### src/rtl/bram_reader_pkg.sv
// Shared types and sizing helpers for the 1x1 input-BRAM reader.
package bram_reader_pkg;

  localparam logic [1:0] ST_IDLE  = 2'd0;
  localparam logic [1:0] ST_ISSUE = 2'd1;
  localparam logic [1:0] ST_DRAIN = 2'd2;

  localparam int NUM_PIXELS = 5 * 5;
  localparam int ADDR_W     = $clog2(NUM_PIXELS);
  localparam int VEC_W      = 8 * 3;

  // Counter width that stays legal for a single-entry range.
  function automatic int addr_w(input int n);
    return (n > 1) ? $clog2(n) : 1;
  endfunction

endpackage

### src/rtl/pixel_skid_fifo2.sv
// Two-entry FIFO holding {last, pixel} words between the BRAM and the PE stream.
module pixel_skid_fifo2 #(
  parameter int W = 25
) (
  input  logic         clk,
  input  logic         rst,
  input  logic         push,
  input  logic [W-1:0] push_data,
  input  logic         pop,
  output logic [W-1:0] head,
  output logic [1:0]   count
);

  logic [W-1:0] mem [2];
  logic         wr_ptr, rd_ptr;

  always_ff @(posedge clk) begin
    if (push) mem[wr_ptr] <= push_data;
  end

  always_ff @(posedge clk) begin
    if (rst) begin
      wr_ptr <= 1'b0;
      rd_ptr <= 1'b0;
      count  <= 2'd0;
    end else begin
      if (push) wr_ptr <= ~wr_ptr;
      if (pop)  rd_ptr <= ~rd_ptr;
      case ({push, pop})
        2'b10:   count <= count + 2'd1;
        2'b01:   count <= count - 2'd1;
        default: count <= count;
      endcase
    end
  end

  assign head = mem[rd_ptr];

endmodule

### src/rtl/bram_reader_1x1.sv
// Walks the 1x1 input-map BRAM and streams pixel vectors with credit-based flow control.
// Optional BRAM_READER_MULTIPASS_EN repeats the sweep NUM_PASSES times per start.
module bram_reader_1x1
  import bram_reader_pkg::*;
#(
  parameter int DATA_WIDTH  = 8,
  parameter int IN_CHANNELS = 3,
  parameter int IN_WIDTH    = 5,
  parameter int IN_HEIGHT   = 5,
  parameter int RD_LATENCY  = 0,
  parameter int NUM_PASSES  = 1
) (
  input  logic                                   clk,
  input  logic                                   rst,
  input  logic                                   start,
  output logic                                   busy,
  output logic                                   done,
  output logic [addr_w(IN_WIDTH*IN_HEIGHT)-1:0]  bram_rd_addr,
  output logic                                   bram_rd_en,
  input  logic [DATA_WIDTH*IN_CHANNELS-1:0]      bram_rd_data,
  output logic [DATA_WIDTH*IN_CHANNELS-1:0]      o_data,
  output logic                                   o_valid,
  input  logic                                   o_ready,
  output logic                                   o_last
);

  localparam int NPIX = IN_WIDTH * IN_HEIGHT;
  localparam int AW   = addr_w(NPIX);
  localparam int VW   = DATA_WIDTH * IN_CHANNELS;
  localparam logic [AW-1:0] LAST_ADDR = AW'(NPIX - 1);

  if (RD_LATENCY != 0 && RD_LATENCY != 1) begin : g_bad_latency
    $error("bram_reader_1x1: RD_LATENCY must be 0 or 1");
  end
  if (NUM_PASSES < 1) begin : g_bad_passes
    $error("bram_reader_1x1: NUM_PASSES must be at least 1");
  end

  logic [1:0]    state;
  logic [AW-1:0] addr;
  logic [1:0]    fifo_cnt;
  logic [VW:0]   head;
  logic          inflight;
  logic          last_pass;
  logic          issue, issue_last, pop, push, push_last;
  logic [2:0]    occ;

  // A slot popped this cycle is already free for a new read.
  assign pop        = o_valid && o_ready;
  assign occ        = {1'b0, fifo_cnt} + {2'b00, inflight};
  assign issue      = (state == ST_ISSUE) && (occ < (pop ? 3'd3 : 3'd2));
  assign issue_last = last_pass && (addr == LAST_ADDR);

`ifdef BRAM_READER_MULTIPASS_EN
  localparam int PW = addr_w(NUM_PASSES);
  logic [PW-1:0] pass;

  assign last_pass = (pass == PW'(NUM_PASSES - 1));

  always_ff @(posedge clk) begin
    if (rst)                                      pass <= '0;
    else if (state == ST_IDLE && start)           pass <= '0;
    else if (issue && addr == LAST_ADDR && !last_pass) pass <= pass + PW'(1);
  end
`else
  assign last_pass = 1'b1;
`endif

  always_ff @(posedge clk) begin
    if (rst) begin
      state <= ST_IDLE;
      addr  <= '0;
    end else begin
      case (state)
        ST_IDLE: if (start) begin
          state <= ST_ISSUE;
          addr  <= '0;
        end
        ST_ISSUE: if (issue) begin
          addr <= (addr == LAST_ADDR) ? '0 : addr + AW'(1);
          if (issue_last) state <= ST_DRAIN;
        end
        ST_DRAIN: if (!inflight && fifo_cnt == 2'd0) state <= ST_IDLE;
        default:  state <= ST_IDLE;
      endcase
    end
  end

  if (RD_LATENCY == 0) begin : g_lat0
    assign push      = issue;
    assign push_last = issue_last;
    assign inflight  = 1'b0;
  end else begin : g_lat1
    logic inf_last;
    // The last tag waits alongside the pending read until its data arrives.
    always_ff @(posedge clk) begin
      if (rst) begin
        inflight <= 1'b0;
        inf_last <= 1'b0;
      end else begin
        inflight <= issue;
        inf_last <= issue_last;
      end
    end
    assign push      = inflight;
    assign push_last = inf_last;
  end

  pixel_skid_fifo2 #(.W(VW + 1)) u_fifo (
    .clk       (clk),
    .rst       (rst),
    .push      (push),
    .push_data ({push_last, bram_rd_data}),
    .pop       (pop),
    .head      (head),
    .count     (fifo_cnt)
  );

  assign bram_rd_en   = issue;
  assign bram_rd_addr = addr;
  assign busy         = (state != ST_IDLE);
  assign done         = (state == ST_DRAIN) && !inflight && (fifo_cnt == 2'd0);
  assign o_valid      = (fifo_cnt != 2'd0);
  assign o_data       = o_valid ? head[VW-1:0] : '0;
  assign o_last       = o_valid && head[VW];

endmodule

### config.mk
export PLATFORM = asap7
export DESIGN_NAME = bram_reader_1x1
export DESIGN_NICKNAME = d
export VERILOG_FILES = /design/src/rtl/bram_reader_pkg.sv /design/src/rtl/pixel_skid_fifo2.sv /design/src/rtl/bram_reader_1x1.sv
export SDC_FILE = /design/constraint.sdc
export NUM_CORES = 1
export LEC_CHECK = 0
export ABC_CLOCK_PERIOD_IN_PS = 160
export BUFFER_PORTS_ARGS = -buffer_cell BUFx4_ASAP7_75t_R
export CORE_ASPECT_RATIO = 0.7
export CORE_MARGIN = 1
export CORE_UTILIZATION = 35
export CORNER = BC
export DETAILED_ROUTE_END_ITERATION = 10
export GPL_TIMING_DRIVEN = 0
export PLACE_DENSITY = 0.56
export SYNTH_ARGS = -nofsm -noshare
export SYNTH_HDL_FRONTEND = slang
export SYNTH_SLANG_ARGS = --single-unit
### constraint.sdc
# times in ps, capacitances in fF
create_clock -name clk -period 160 [get_ports clk]
set_input_delay 8 -clock clk [delete_from_list [all_inputs] [get_ports clk]]
set_output_delay 8 -clock clk [all_outputs]
set_load 1 [all_outputs]
Yosys cells after proc, flatten, opt, wreduce, memory -nomap -nowiden
Memory sizes are Yosys's and may differ from the RTL's. A register that Yosys moved wholly into a read port is not among the register bits. Cells that the tools add are included.

$add $sub $neg: 3. Order comparisons: 1. Eq/ne operators: 9. Multiplexer cells: 16. Bitwise gates (word level): 2. Reductions and logical operators: 12.

Operators with widths (count): 24-bit 2-to-1 mux (1); 5-bit 2-to-1 mux (3); 5-bit one-hot mux with 2 select lines (1); 2-bit 2-to-1 mux (4); 2-bit nonzero test (4); 2-bit one-hot mux with 3 select lines (1); 5-bit by 1-bit adder with 5-bit output, second input constant (1); 5-bit == test, second input constant (1); 1-bit 2-to-1 mux (5); 2-bit by 1-bit == test with 1-bit output, second input constant (2); 2-bit == test, second input constant (2); 1-bit logical AND (4); 2-bit logical NOT (2); 2-bit by 1-bit inequality test with 1-bit output, second input constant (2); 2-bit inequality test, second input constant (2); 2-bit one-hot mux with 2 select lines (1); 4-bit AND reduction (1); 3-bit AND reduction (1); 2-bit by 1-bit adder with 2-bit output, second input constant (1); 2-bit less-than comparator (1); 1-bit inverter (2); 2-bit by 1-bit subtractor with 2-bit output, second input constant (1).

Bits in registers: 11. Bits in writable memories: 50. Bits of input ports: 28. Output and inout bits: 34. Logic and storage cells: 49. Memories: 1.

Memory list: u_fifo.mem (depth 2, bits a word 25, rd ports 1, clocked after memory_dff 1, write ports 1, line pixel_skid_fifo2.sv:14) `logic [W-1:0] mem [2];`.

Depth between registers and ports, before layout
Word-level depth: 7. Mapped depth: 7. Mapped depth without buffers: 4.

Modules after synthesis
From an unflattened synthesis, not the netlist that was laid out.

Cells, all modules: 356. Area total of the unflattened synthesis: 43.930 um2.

By module, submodules not included: pixel_skid_fifo2 (times used 1, cells an instance 268, area an instance 34.584 um2, sequential area each 16.038 um2); bram_reader_1x1 (times used 1, cells an instance 88, area an instance 9.346 um2, sequential area each 2.041 um2).

Least setup slack after synthesis
No wires, ideal clock.

Path kind: register to register. Start point: register state[1]. End point: memory u_fifo.mem[1][0]. Library setup time: 15.0 ps. Data arrival time: 148.3 ps. Slack: -3.3 ps. Cell stages (with the launch flop): 8. Path buffers: 3. Period minus slack after synthesis: 163.3 ps. Path through: DFFHQNx1 > BUFx6f > INVx1 > OR4x1 > BUFx3 > BUFx6f > NAND2x1 > OA21x2.

Cells in the longest elaborated chain, start to end: 4.

RTL lines: start: declaration (line bram_reader_1x1.sv:39) `logic [1:0] state;`; start signal: assignment (line bram_reader_1x1.sv:71) `state <= ST_IDLE;`; start signal: assignment (line bram_reader_1x1.sv:76) `state <= ST_ISSUE;`; start signal: assignment (line bram_reader_1x1.sv:81) `if (issue_last) state <= ST_DRAIN;`; 2-bit by 1-bit == test with 1-bit output (line bram_reader_1x1.sv:51) `assign issue = (state == ST_ISSUE) && (occ < (pop ? 3'd3 : 3'd2));`; 1-bit logical AND (line bram_reader_1x1.sv:51); 1-bit 2-to-1 mux (line pixel_skid_fifo2.sv:18) `if (push) mem[wr_ptr] <= push_data;`; 1-bit 2-to-1 mux (not written as such) (line pixel_skid_fifo2.sv:18); end: declaration (line pixel_skid_fifo2.sv:14).

Every way passes these cells.

Worst setup path in the final report
Start point: register u_fifo.count[0]. End point: memory u_fifo.mem[1][0].

Cells in the longest elaborated chain, start to end: 7.

RTL lines: start: declaration (line pixel_skid_fifo2.sv:11) `output logic [1:0] count`; start signal: assignment (line pixel_skid_fifo2.sv:30) `2'b10: count <= count + 2'd1;`; start signal: assignment (line pixel_skid_fifo2.sv:31) `2'b01: count <= count - 2'd1;`; start signal: assignment (line pixel_skid_fifo2.sv:32) `default: count <= count;`; 2-bit nonzero test (line bram_reader_1x1.sv:123) `assign o_valid = (fifo_cnt != 2'd0);`; 1-bit logical AND (line bram_reader_1x1.sv:49) `assign pop = o_valid && o_ready;`; 1-bit 2-to-1 mux (line bram_reader_1x1.sv:51); 2-bit less-than comparator * (line bram_reader_1x1.sv:51); 1-bit logical AND * (line bram_reader_1x1.sv:51); 1-bit 2-to-1 mux * (line pixel_skid_fifo2.sv:18); 1-bit 2-to-1 mux (not written as such) * (line pixel_skid_fifo2.sv:18).

Mark *: on every way between the ends. The rest lies on a longest branch, timed or not.

==> results.tsv <==
stage	metric	value	unit
min_path	Hold WC Path Type	in -> reg	
detailed_routing	Antenna Violating Nets Remaining	0	
setup_path	required time worst endpoint	198	ps
logic_synthesis	sequential element share of the synthesized area	0.416	
clock_network	Clk pin slew, worst setup/hold paths	15	ps
logic_synthesis	post-synth design cell area	43.5	µm²
global_routing	number of global-route vias before repair	3205	
sta	max-slew violation count	0	
clock_network	clk root buf	BUFx4	
setup_path	start point of the critical path	u_fifo.count[0]	
logic_synthesis	average size of a mapped cell	0.131	µm²
place	Placed Cells incl. Taps	459	
setup_path	arrival time of the worst setup path	227	ps
global_routing	first-pass GRT wire length	1.57	mm
clock_network	htree depth	3	
floorplan	initial core utilization	0.357	
logic_synthesis	share of synthesized cell area in and, or, nand and nor gates	0.227	
cells_and_area	layout overhead on the synthesized area	50.9	%
floorplan	vertical die dimension	11.3	µm
detailed_routing	detail-routed net length per standard cell	1.78	µm
setup_path	RR Endpoint	u_fifo.mem[1][0]	
detailed_routing	total vias in the final route	3369	
logic_synthesis	#FFs+latches synth	62	
pwr	peak ir drop on the vdd network	0.00781	V
logic_synthesis	count of different cell masters after synthesis	30	
floorplan	count of pins on the block boundary	62	
floorplan	Die Width	15.3	µm
cells_and_area	Filler Cell Count	624	
pwr	total leakage power	49.0	nW
logic_synthesis	Post-Syn Instances	331	
sta	achievable frequency	5280	MHz
cells_and_area	fraction of final layout cells with drive strength greater than 1	0.684	
detailed_routing	routed vias/inst	6.14	
cells_and_area	Diodes inserted	0	
clock_network	# clock sinks	62	
place	Placer Congestion	0.514	
cells_and_area	nets	506	
logic_synthesis	synthesized net count	359	
detailed_routing	remaining design rule violation count	0	
sta	post-route fraction of the period consumed by the critical path	1.18	
cells_and_area	Post-Route Utilization	0.538	
sta	Slew @ Worst Pin	31.6	ps
sta	post-layout worst setup margin	-29.3	ps
floorplan	total die area	174	µm²
pwr	power per unit of standard cell area	31600	nW/µm²
setup_path	type of origin of the critical path	flop	
sta	count of endpoints failing hold in the final timing report	0	
clock_network	number of buffers on the longest clock path	2	
setup_path	element type at the critical path end	flop	
logic_synthesis	largest family of logic cells by synthesized area	compound AO/OA/AOI/OAI gates	
setup_path	maximum fanout along the worst path	8	
cells_and_area	area taken by multi-input logic gates	23.9	µm²
global_routing	overall fraction of global-route tracks in use	0.0730	
sta	minimum clock period	189	ps
place	Post-DP Area	51.7	µm²
detailed_routing	starting DRC count in detailed routing	47	
logic_synthesis	Synth Warn #	1	
detailed_routing	Pre-antenna DRT Iters	2	
logic_synthesis	xor/xnor cell area share of the yosys netlist	0.00369	
clock_network	CTS buffer count	9	
logic_synthesis	compound-gate portion of the synthesized area	0.245	
clock_network	clock latency on the worst-skew pair	45	ps
sta	Worst slew margin	0.901	
pwr	total power consumption of the routed design	2.08	mW
logic_synthesis	synthesized-area fraction occupied by adder cells	0	
sta	unrepaired setup endpoints after global routing	true	
place	setup slack at placement	-11.0	ps
sta	clock skew	2.41	ps
status	violated checks	negative setup slack	
setup_path	Reg2Reg Setup Slack	-29	ps
global_routing	GR Overflow Total	0	
cells_and_area	fin area	65.6	µm²
status	status	finished, violations left	
cells_and_area	sequential standard cell area	18.1	µm²
setup_path	end point of the critical path	u_fifo.mem[1][0]	
cells_and_area	post-route insts no fill	549	
run	max-capacitance violation count	0	
detailed_routing	final routed wirelength across all metal layers	977	µm
setup_path	WS Path Type	reg -> reg	
global_routing	maximum number of pins on one net before global-route repair	11	
place	placed wire-length estimate after detailed placement	641	µm
floorplan	total core area	122	µm²
floorplan	standard-cell row count	34	
clock_network	CTS tree	built	
setup_path	cell count of the worst reg-to-reg path	9	
place	PortBufs	60	
sta	Finish-stage setup viols	85	
setup_path	R2R Path Start	u_fifo.count[0]	
-- synth_stat cells --
master | number | area [µm²]
BUFx4f | 2 | 0.233
OA221x2 | 1 | 0.233
NAND2x1 | 53 | 4.64
AND4x1 | 5 | 0.510
NOR2x1 | 30 | 2.62
OA211x2 | 25 | 2.92
AND5x1 | 1 | 0.117
DFFHQNx1 | 62 | 18.1
OR3x1 | 3 | 0.262
AND5x2 | 1 | 0.292
AND3x1 | 5 | 0.437
OR5x1 | 1 | 0.117
BUFx2 | 9 | 0.656
INVx1 | 32 | 1.40
AO21x1 | 8 | 0.700
NOR3x1 | 1 | 0.160
BUFx6f | 7 | 1.02
AO221x1 | 1 | 0.146
AO22x1 | 1 | 0.131
AO32x1 | 2 | 0.233
INVx2 | 2 | 0.117
OR2x2 | 2 | 0.175
XNOR2x2 | 1 | 0.160
OR4x1 | 2 | 0.204
OA21x2 | 32 | 3.27
AO21x2 | 25 | 2.55
AND2x2 | 4 | 0.350
AOI21x1 | 4 | 0.467
BUFx12f | 3 | 0.787
BUFx3 | 6 | 0.525
-- cell families after synthesis --
| family | Yosys count |
|---|---|
| xor+xnor | 1 |
| flops | 62 |
| simple gates | 108 |
| buf+inv | 61 |
| compound gates | 99 |
-- sequential cells by signal, summed over array words and instances, names as in the netlist, named ones only --
name           cells
bram_rd_addr       5
state              2
u_fifo.count       2
u_fifo.mem        50
u_fifo.rd_ptr      1
u_fifo.wr_ptr      1
-- how the worst min path moves through the flow --
stage                          from                to  slack, ps  cells after the start
floorplan                       rst   u_fifo.count[1]          3                      1
global placement                rst   u_fifo.count[1]         21                      2
detailed placement              rst   u_fifo.count[1]         21                      2
CTS                           start          state[0]          4                      4
global route        bram_rd_data[4]  u_fifo.mem[1][4]          3                      4
finish                        start          state[0]          5                      4
-- critical path: stages, from the launching register on --
cell and delay, ps:
DFFHQNx1 39, BUFx6f 15, BUFx6f 12, BUFx6f 11
AOI21x1 8, OR4x1 26, BUFx6f 19, BUFx12f 17
NAND2x1 11, OA21x2 16
-- through the flow --
step	hold WS [ps]	TNS (ps)
6_report	4.95	-1894
5_1_grt	2.61	-2330
3_5_place_dp	21.2	-510
2_1_floorplan	2.73	-1.23
4_1_cts	3.54	-1818
3_3_place_gp	20.9	-499
-- report_power, final --
group / switching, mW / internal, mW
Clock: 0.203 / 0.228
Sequential: 0.149 / 0.813
Combinational: 0.235 / 0.447
-- cell usage in the layout (no fill, tap or decap), types with 2 or more instances in the layout --
cell / n
INVx2: 2
BUFx4: 52
NAND2x1: 28
DFFHQNx1: 59
OR3x1: 3
OA21x2: 32
BUFx2: 59
BUFx12f: 14
BUFx4f: 7
AND2x2: 4
BUFx6f: 33
AND4x1: 5
INVx1: 31
NAND2x2: 25
NOR2x2: 27
AO21x1: 8
OR4x1: 2
AO32x1: 2
AO21x2: 25
NOR2x1: 3
DFFHQNx2: 3
BUFx3: 11
AND3x1: 4
OR2x2: 2
OA211x2: 25
AOI21x1: 4
-- area by class of cell --
class / instances / area share
multi-input combinational: 208 / 0.364
sequential: 62 / 0.276
timing repair buffer: 137 / 0.219
buffer: 26 / 0.0631
tap: 68 / 0.0302
clock buffer: 14 / 0.0240
inverter: 34 / 0.0238
-- metal layers --
layer,wire length (µm),up-vias,track usage
M4,75,41,0.0296
M1,-,1392,-
M2,451,1782,0.181
M6,0,0,0
M7,0,-,0
M3,418,154,0.126
M5,32,0,0.0230
-- what timing repair did --
item	in CTS	in global routing
pin swaps	8	11
endpoints found under the hold margin	55	0
setup endpoints to repair	79	86
hold buffers	54	0
setup buffers	9	6
gates resized for setup	106	40
gates cloned	8	0
Note: power is estimated with default switching activity, not from simulation.
